$ cat config.mk
export PLATFORM = ihp-sg13g2
export DESIGN_NAME = dec_to_bcd_encoder
export DESIGN_NICKNAME = d
export VERILOG_FILES = /design/src/rtl/dec_bcd_pkg.sv /design/src/rtl/dec_priority_enc.sv /design/src/rtl/dec_to_bcd_encoder.sv
export SDC_FILE = /design/constraint.sdc
export NUM_CORES = 1
export LEC_CHECK = 0
export ABC_AREA = 1
export BUFFER_PORTS_ARGS = -buffer_cell sg13g2_buf_4
export CAP_MARGIN = 20
export CORE_AREA = 20 20 83 86
export CTS_CLUSTER_SIZE = 5
export DETAILED_ROUTE_END_ITERATION = 16
export DIE_AREA = 0 0 103 106
export SLEW_MARGIN = 20
export SYNTH_ARGS = -nofsm -noshare
export SYNTH_HDL_FRONTEND = slang
export SYNTH_SLANG_ARGS = --single-unit
$ cat constraint.sdc
create_clock -name clk -period 1 [get_ports clk]
set_input_delay 0.3 -clock clk [delete_from_list [all_inputs] [get_ports clk]]
set_output_delay 0.3 -clock clk [all_outputs]
set_load 0.005 [all_outputs]
$ cat src/rtl/dec_bcd_pkg.sv
// Shared widths and constants for the keypad decimal-to-BCD encoder path.
package dec_bcd_pkg;

   localparam int DEC_W = 10;
   localparam int BCD_W = 4;

   localparam logic [BCD_W-1:0] BCD_INVALID = 4'd0;

endpackage

$ cat src/rtl/dec_priority_enc.sv
// Combinational priority encoder: index of the highest set key line.
module dec_priority_enc
   import dec_bcd_pkg::*;
(
   input  logic [DEC_W-1:0] dec,
   output logic [BCD_W-1:0] idx,
   output logic             any_set
);

   // Highest key wins when several lines are pressed together.
   always_comb begin
      idx     = BCD_INVALID;
      any_set = |dec;
      if      (dec[9]) idx = 4'd9;
      else if (dec[8]) idx = 4'd8;
      else if (dec[7]) idx = 4'd7;
      else if (dec[6]) idx = 4'd6;
      else if (dec[5]) idx = 4'd5;
      else if (dec[4]) idx = 4'd4;
      else if (dec[3]) idx = 4'd3;
      else if (dec[2]) idx = 4'd2;
      else if (dec[1]) idx = 4'd1;
      else if (dec[0]) idx = 4'd0;
   end

endmodule

$ cat src/rtl/dec_to_bcd_encoder.sv
// Registered keypad encoder: 10 key lines to a BCD digit plus a level valid flag,
// gated by EN, one cycle of latency.
module dec_to_bcd_encoder
   import dec_bcd_pkg::*;
(
   input  logic             clk,
   input  logic             reset,
   input  logic [DEC_W-1:0] DEC,
   input  logic             EN,
   output logic [BCD_W-1:0] BCD,
   output logic             DATA_VALID
);

   logic [BCD_W-1:0] idx;
   logic             any_set;
   logic             valid_n;
   logic [BCD_W-1:0] bcd_n;

   dec_priority_enc u_prio (
      .dec     (DEC),
      .idx     (idx),
      .any_set (any_set)
   );

   // Forcing BCD to BCD_INVALID when not valid keeps idle output at a known 0.
   assign valid_n = EN & any_set;
   assign bcd_n   = valid_n ? idx : BCD_INVALID;

   always_ff @(posedge clk) begin
      if (reset) begin
         BCD        <= BCD_INVALID;
         DATA_VALID <= 1'b0;
      end else begin
         BCD        <= bcd_n;
         DATA_VALID <= valid_n;
      end
   end

endmodule

# Word level (Yosys, flattened, before mapping)
# Index checks and enable logic that the tools add are counted.
[word_totals]
word_cells = 17
output_inout_bits = 5
regBits = 5
[classes]
n_bitwise = 2
n_reduce_logical = 3
mux = 9
[op_table]
columns = ["op", "n"]
rows = [
  ["4-bit two-way mux", 8],
  ["10-bit OR reduction", 1],
  ["4-bit OR reduction", 1],
  ["2-bit OR reduction", 1],
  ["1-bit bitwise AND", 1],
  ["1-bit two-way mux", 1],
  ["1-bit NOT", 1],
]

# Longest topological paths before layout
# Gate-level depths: netlist (run 1).
[logic_depth]
depth_word = 9
depth_mapped = 9

# By module
# A second synthesis (run 1) with hierarchy kept.
[hier_totals]
hier_cells = 38
hier_area_um2 = 569.7
[by_module_without_submodules]
columns = ["module", "cells_each", "instances", "area_per_inst_um2", "seq_area_each_um2"]
rows = [
  ["dec_to_bcd_encoder", 16, 1, 357.4, 244.9],
  ["dec_priority_enc", 22, 1, 212.3, 0.0],
]

# Worst setup path after synthesis (run 1)
# No wires, ideal clock.
[synth_path]
kind = "input port to flip-flop"
start = "input port DEC[5]"
end = "register BCD[2]"
path_slack_ns = 0.182
setup_ns = 0.116
path_buffers = 0
arrival_ns = 0.702
path_stages = 7
t_required_ns = 0.884
path_cell_list = "inv_1 > nand3_1 > nand3b_1 > nand2_2 > inv_4 > nand3_1 > inv_1"
[synth_between]
elab_chain_len = 4
[synth_rtl]
columns = ["element", "line", "rtl"]
rows = [
  ["start: declaration", "dec_to_bcd_encoder.sv:8", "input logic [DEC_W-1:0] DEC,"],
  ["10-bit OR reduction", "dec_priority_enc.sv:13", "any_set = |dec;"],
  ["1-bit bitwise AND", "dec_to_bcd_encoder.sv:26", "assign valid_n = EN & any_set;"],
  ["1-bit NOT (no source line)", "n/a", ""],
  ["4-bit OR reduction (no source line)", "n/a", ""],
  ["end signal: assignment", "dec_to_bcd_encoder.sv:34", "BCD <= bcd_n;"],
  ["end: declaration", "dec_to_bcd_encoder.sv:10", "output logic [BCD_W-1:0] BCD,"],
]
# Several ways; a longest one is shown, not always the timed one.
# A chain may end at the register's enable or synchronous reset.

# Final worst setup path (run 1)
[layout_path]
start = "input port DEC[6]"
end = "register BCD[2]"
# The elaborated chain is that of the path after synthesis.

==> flow_metrics.env, run 1 <==
export IMPL_whs_ns=0.3338
export IMPL_h_tree_depth=1
export IMPL_drive_gt1_share_pct=40.63
export IMPL_area_growth_from_synthesis_to_layout_pct=59.65
export IMPL_wire_per_inst_um=16.84
export IMPL_cts_sinks=5
export IMPL_post_cts_setup_buffers=0
export IMPL_tritoncts="built"
export IMPL_synth_mux_area_share_pct=0
export IMPL_maxSlewViolCount=0
export IMPL_critPathArrivalTime_ns=0.81
export IMPL_critical_path_top_delay_family="simple AND/OR/NAND/NOR gates"
export IMPL_endpoint_kind="flip-flop"
export IMPL_clock_pin_transition_on_the_worst_setup_and_hold_timing_paths_ns=0.04
export IMPL_die_width_um=103
export IMPL_post_synth_num_cell_types=14
export IMPL_worst_path_buf_inv=3
export IMPL_worst_hold_path_endpoint="BCD[0]"
export IMPL_core_area_mm2=0.003774
export IMPL_ctsLongestPathBuffers=2
export IMPL_outcome="complete, no violations"
export IMPL_grt_metal3_usage_pct=2.995
export IMPL_setup_repair_after_global_routing_missed_its_margin="false"
export IMPL_grt_first_pass_wirelength_mm=1.756
export IMPL_finalCriticalPeriod_ns=0.7780
export IMPL_worst_path_maximum_fanout=3
export IMPL_combinational_family_with_the_most_area_after_synthesis="simple AND/OR/NAND/NOR gates"
export IMPL_yosysTopAreaCellShare_pct=47.37
export IMPL_clock_root_buffer="buf_2"
export IMPL_detailedRoute_firstPassIterationCount=4
export IMPL_detail_route_iter0_violations=12
export IMPL_cp_cell_sequence="buf_4 > nor2_2 > nand3_1 > nand3b_1 > nand2_2 > inv_4 > nand3_1 > inv_1"
export IMPL_via_count=261
export IMPL_hold_start="DEC[9]"
export IMPL_post_route_drc_count=0
export IMPL_finalWeightedCongestion=0.5435
export IMPL_most_common_layout_cells="buf_4, inv_1, nand2_1"
export IMPL_first_global_vias=303
export IMPL_netlist_instances=39
export IMPL_cts_inserted_buffers=3
export IMPL_number_of_hold_violations_in_the_final_report=0
export IMPL_die_h_um=106
export IMPL_max_slew_margin_pct=96.65
export IMPL_max_freq_ghz=1.285
export IMPL_total_wirelength_of_the_detailed_routed_design_mm=1.078
export IMPL_track_usage_pct=1.580
export IMPL_fin_crit_sh_pct=77.80
export IMPL_die_area_mm2=0.01092
export IMPL_ys_top_cells_by_area="dfrbpq_1, nand2_1, inv_1"
export IMPL_yosysTopAreaCell="dfrbpq_1"
export IMPL_ys_seq_elements=5
export IMPL_antenna_violations_before_repair=0
export IMPL_final_net_count=78
export IMPL_area_of_the_multi_input_gates_um2=199.6
export IMPL_global_route_usage_metal2_pct=3.356
export IMPL_synth_avg_cell_area_um2=13.26
export IMPL_antenna_cells=0
export IMPL_i_o_pin_count=18
export IMPL_top_usage_layer="Metal2"
export IMPL_leakagePower_nw=188.2
export IMPL_viasPerCell=4.078
export IMPL_power_density_mw_per_mm2=548.4
export IMPL_setup_worst_path_start_class="primary input"
export IMPL_io_port_bufs=17
export IMPL_critical_path_top_delay_cell="nand3b_1"
export IMPL_critPathRequiredTime_ns=1.03
export IMPL_final_common_cell="buf_4"
export IMPL_seqCellArea_um2=244.9
export IMPL_floorplan_initialDensity_pct=13.70
export IMPL_dpl_hpwl_um=977.1
export IMPL_crit_top_cell="nand3_1"
export IMPL_worst_ir_drop_vdd_mv=0.5323
export IMPL_timing_critical_path_slowest_cell_delay_ns=0.13
export IMPL_gr_total_overflow=0
export IMPL_ys_warn_count=1
export IMPL_hp_class="primary input to flip-flop"
export IMPL_reported_max_cap_violation_count=0
export IMPL_tap_cells=0
export IMPL_antenna_violating_nets_post_route=0
export IMPL_timing_setup_tns_ns=0
export IMPL_grt_max_degree=5
export IMPL_whs_path_depth=3
export IMPL_worst_pin_slew_ns=0.08406
export IMPL_cts_repair_resized=0
export IMPL_synth_simple_area_share_pct=35.09
export IMPL_fill_cells=276
export IMPL_num_rows=16
export IMPL_syn_area_um2=517.1
export IMPL_synth_compound_area_share_pct=3.509
export IMPL_grt_use_metal4_pct=0
export IMPL_drv_fanout=0
export IMPL_finalSetupViolations=0
export IMPL_yosysSeqAreaShare_pct=47.37
export IMPL_xor_xnor_fraction_of_synth_area_pct=0
export IMPL_cts_hold_buffers=0
export IMPL_crit_type="primary input to flip-flop"
-- metrics by stage --
step	setup slack, ns	utilization, %	area, µm²	total power [mW]	cells
after global placement	0.05573	21.01	792.9	0.3465	60
after detailed placement	0.05202	21.01	792.9	0.3473	60
after global routing	0.1500	21.88	825.6	0.4753	64
after CTS	0.2055	21.88	825.6	0.4581	64
final	0.2220	21.88	825.6	0.4527	64
after floorplan	0.1819	-	546.1	0.3056	43
-- synthesized netlist by cell type --
| cell | instances |
|---|---|
| inv_1 | 10 |
| nand2_1 | 9 |
| dfrbpq_1 | 5 |
| nor2_2 | 3 |
| nand3_1 | 2 |
| nor2b_1 | 2 |
| a21oi_1 | 1 |
| inv_4 | 1 |
| nand2_2 | 1 |
| nand3b_1 | 1 |
| nor2_1 | 1 |
| nor3_2 | 1 |
| o21ai_1 | 1 |
| tiehi | 1 |
-- kinds of logic (layout without fill, tap and decap cells) --
family / Yosys count / in the layout
AND/OR/NAND/NOR: 20 / 20
flip-flops: 5 / 5
other: 1 / 5
AO/OA/AOI/OAI: 2 / 2
buffers and inverters: 11 / 32
-- where the power goes --
part	switching, mW	internal, mW
combinational	0.0237	0.0392
clock	0.0474	0.0617
sequential	0.00144	0.279
-- area by class of cell --
| class | count | share of cell area (%) |
|---|---|---|
| Clock buffer | 3 | 3.297 |
| Clock inverter | 1 | 0.6593 |
| Inverter | 11 | 7.912 |
| Multi-Input combinational cell | 22 | 24.18 |
| Sequential cell | 5 | 29.67 |
| Tie cell | 5 | 4.396 |
| Timing Repair Buffer | 17 | 29.89 |
-- flip-flops by register name, summed over array words and instances (netlist names) --
name / count
DATA_VALID: 1
BCD: 4
-- how the worst max path moves through the flow --
stage               slack, ns      to  cells after the start   start
finish                   0.22  BCD[2]                      8  DEC[6]
global route             0.15  BCD[2]                      8  DEC[6]
CTS                      0.21  BCD[2]                      8  DEC[6]
detailed placement       0.05  BCD[2]                      8  DEC[6]
global placement         0.06  BCD[2]                      8  DEC[6]
floorplan                0.18  BCD[2]                      7  DEC[5]
-- tightest hold or removal path, stage by stage --
cell	delay (ns)
buf_4	0.06
inv_1	0.03
a21oi_1	0.05
-- per-layer routing --
layer	up-vias	wire, µm
Metal1	161	-
Metal2	100	457
Metal3	0	621
Metal4	0	0
Metal5	-	0
(Power assumes the default switching activity.)
==> inputs of run 2 (changes only) <==
- clock period: 1 -> 0.8 ns (I/O delays scaled with it)
==> run 2 against run 1 <==
Net effect: final cell count rose by 9.4%; combinational power rose by 35%; clock power rose by 28%; power rose by 27%; sequential power rose by 25%; routed wire length rose by 8.8%; sequential share of layout area fell by 1.5 points; critical path depth rose by 1; worst setup slack got worse by 0.14 ns; clock-buffer cell count did not move; die area did not move; final area rose by 5.3%; largest cell class unchanged; highest routed layer unchanged.
==> flow_metrics.env, run 2 (synthesis gave the netlist of run 1 again) <==
export IMPL_hold_start="DEC[9]"
export IMPL_worst_path_maximum_fanout=3
export IMPL_die_h_um=106
export IMPL_seqCellArea_um2=244.9
export IMPL_finalSetupViolations=0
export IMPL_num_rows=16
export IMPL_grt_first_pass_wirelength_mm=1.915
export IMPL_registers_top_by_ff_count="BCD"
export IMPL_clock_pin_transition_on_the_worst_setup_and_hold_timing_paths_ns=0.04
export IMPL_post_route_drc_count=0
export IMPL_timing_critical_path_slowest_cell_delay_ns=0.11
export IMPL_antenna_cells=0
export IMPL_detail_route_iter0_violations=4
export IMPL_max_freq_ghz=1.387
export IMPL_critical_path_top_delay_family="simple AND/OR/NAND/NOR gates"
export IMPL_outcome="complete, no violations"
export IMPL_reported_max_cap_violation_count=0
export IMPL_fin_crit_sh_pct=90.15
export IMPL_finalWeightedCongestion=0.5412
export IMPL_final_common_cell="buf_4"
export IMPL_whs_ns=0.2778
export IMPL_area_of_the_multi_input_gates_um2=199.6
export IMPL_cts_hold_buffers=0
export IMPL_whs_path_depth=3
export IMPL_clock_root_buffer="buf_2"
export IMPL_total_wirelength_of_the_detailed_routed_design_mm=1.173
export IMPL_final_net_count=84
export IMPL_via_count=280
export IMPL_maxSlewViolCount=0
export IMPL_fin_total_pwr_uw=575.4
export IMPL_antenna_violations_before_repair=0
export IMPL_ctsLongestPathBuffers=2
export IMPL_endpoint_kind="flip-flop"
export IMPL_worst_path_buf_inv=3
export IMPL_wire_per_inst_um=16.76
export IMPL_cp_cell_sequence="buf_4 > nor2_2 > inv_1 > nor3_2 > nand3b_1 > nand2_2 > inv_4 > nand2_1 > nor2b_1"
export IMPL_cts_sinks=5
export IMPL_detailedRoute_firstPassIterationCount=2
export IMPL_critical_path_top_delay_cell="nand3b_1"
export IMPL_drive_gt1_share_pct=37.14
export IMPL_leakagePower_nw=183.4
export IMPL_post_layout_inst_area_um2=869.1
export IMPL_critical_path_startpoint="DEC[2]"
export IMPL_number_of_cells_on_the_critical_path=9
export IMPL_power_density_mw_per_mm2=662.0
export IMPL_critPathRequiredTime_ns=0.83
export IMPL_post_cts_setup_buffers=0
export IMPL_worst_ir_drop_vdd_mv=0.8151
export IMPL_setup_worst_path_start_class="primary input"
export IMPL_setup_repair_after_global_routing_missed_its_margin="false"
export IMPL_max_slew_margin_pct=96.62
export IMPL_h_tree_depth=1
export IMPL_grt_max_degree=4
export IMPL_cts_repair_resized=0
export IMPL_core_area_mm2=0.003774
export IMPL_area_growth_from_synthesis_to_layout_pct=68.07
export IMPL_tap_cells=0
export IMPL_crit_type="primary input to flip-flop"
export IMPL_number_of_hold_violations_in_the_final_report=0
export IMPL_gr_total_overflow=0
export IMPL_timing_setup_tns_ns=0
export IMPL_drv_fanout=0
export IMPL_cts_inserted_buffers=3
export IMPL_most_common_layout_cells="buf_4, inv_1, nand2_1"
export IMPL_layout_top_registers="BCD (4), DATA_VALID (1)"
export IMPL_critPathArrivalTime_ns=0.75
export IMPL_tritoncts="built"
export IMPL_dpl_hpwl_mm=1.056
export IMPL_fill_cells=283
export IMPL_viasPerCell=4.000
export IMPL_postPlaceCellArea_um2=836.4
export IMPL_largest_reg_flops=4
export IMPL_i_o_pin_count=18
export IMPL_floorplan_initialDensity_pct=13.70
export IMPL_finalCriticalPeriod_ns=0.7212
export IMPL_io_port_bufs=17
export IMPL_die_width_um=103
export IMPL_track_usage_pct=1.753
export IMPL_worst_hold_path_endpoint="BCD[0]"
export IMPL_hp_class="primary input to flip-flop"
export IMPL_antenna_violating_nets_post_route=0
export IMPL_worst_pin_slew_ns=0.08472
export IMPL_die_area_mm2=0.01092
export IMPL_postLayoutCoreUtil_pct=23.03
export IMPL_first_global_vias=294
[run 2: cell count changes in the layout (fill, tap and decap cells not counted)]
cell and delta:
buf_1 +6
[run 2: metrics by stage]
stage | setup slack, ns | std cells
floorplan | 0.04191 | 43
global placement | -0.06483 | 66
detailed placement | -0.09019 | 66
CTS | 0.06572 | 70
global route | 0.01912 | 70
finish | 0.07879 | 70
[run 2: worst min-delay path, stage by stage]
cell,delay [ns]
buf_4,0.06
inv_1,0.03
a21oi_1,0.06
[run 2: how the worst max path moves through the flow]
stage,endpoint
2_1_floorplan,BCD[2]
3_3_place_gp,BCD[1]
3_5_place_dp,BCD[1]
4_1_cts,BCD[1]
5_1_grt,BCD[1]
6_report,BCD[1]
[run 2: power by group]
| group | internal [mW] | switching (mW) |
|---|---|---|
| clock | 0.0772 | 0.0623 |
| sequential | 0.349 | 0.00181 |
| combinational | 0.0529 | 0.0322 |
[run 2: area by class of cell]
type	instances	share of cell area, %
Inverter	11	7.516
Clock buffer	3	3.132
Multi-Input combinational cell	22	22.96
Clock inverter	1	0.6263
Timing Repair Buffer	23	33.40
Tie cell	5	4.175
Sequential cell	5	28.18
[run 2: per-layer routing]
| layer | part of all wire [%] | routed length (µm) | vias to the layer above | GRT usage (%) |
|---|---|---|---|---|
| Metal5 | 0 | 0 | - | 0 |
| Metal4 | 0 | 0 | 0 | 0 |
| Metal3 | 55 | 643 | 0 | 3.127 |
| Metal2 | 45 | 530 | 106 | 4.000 |
| Metal1 | - | - | 174 | - |
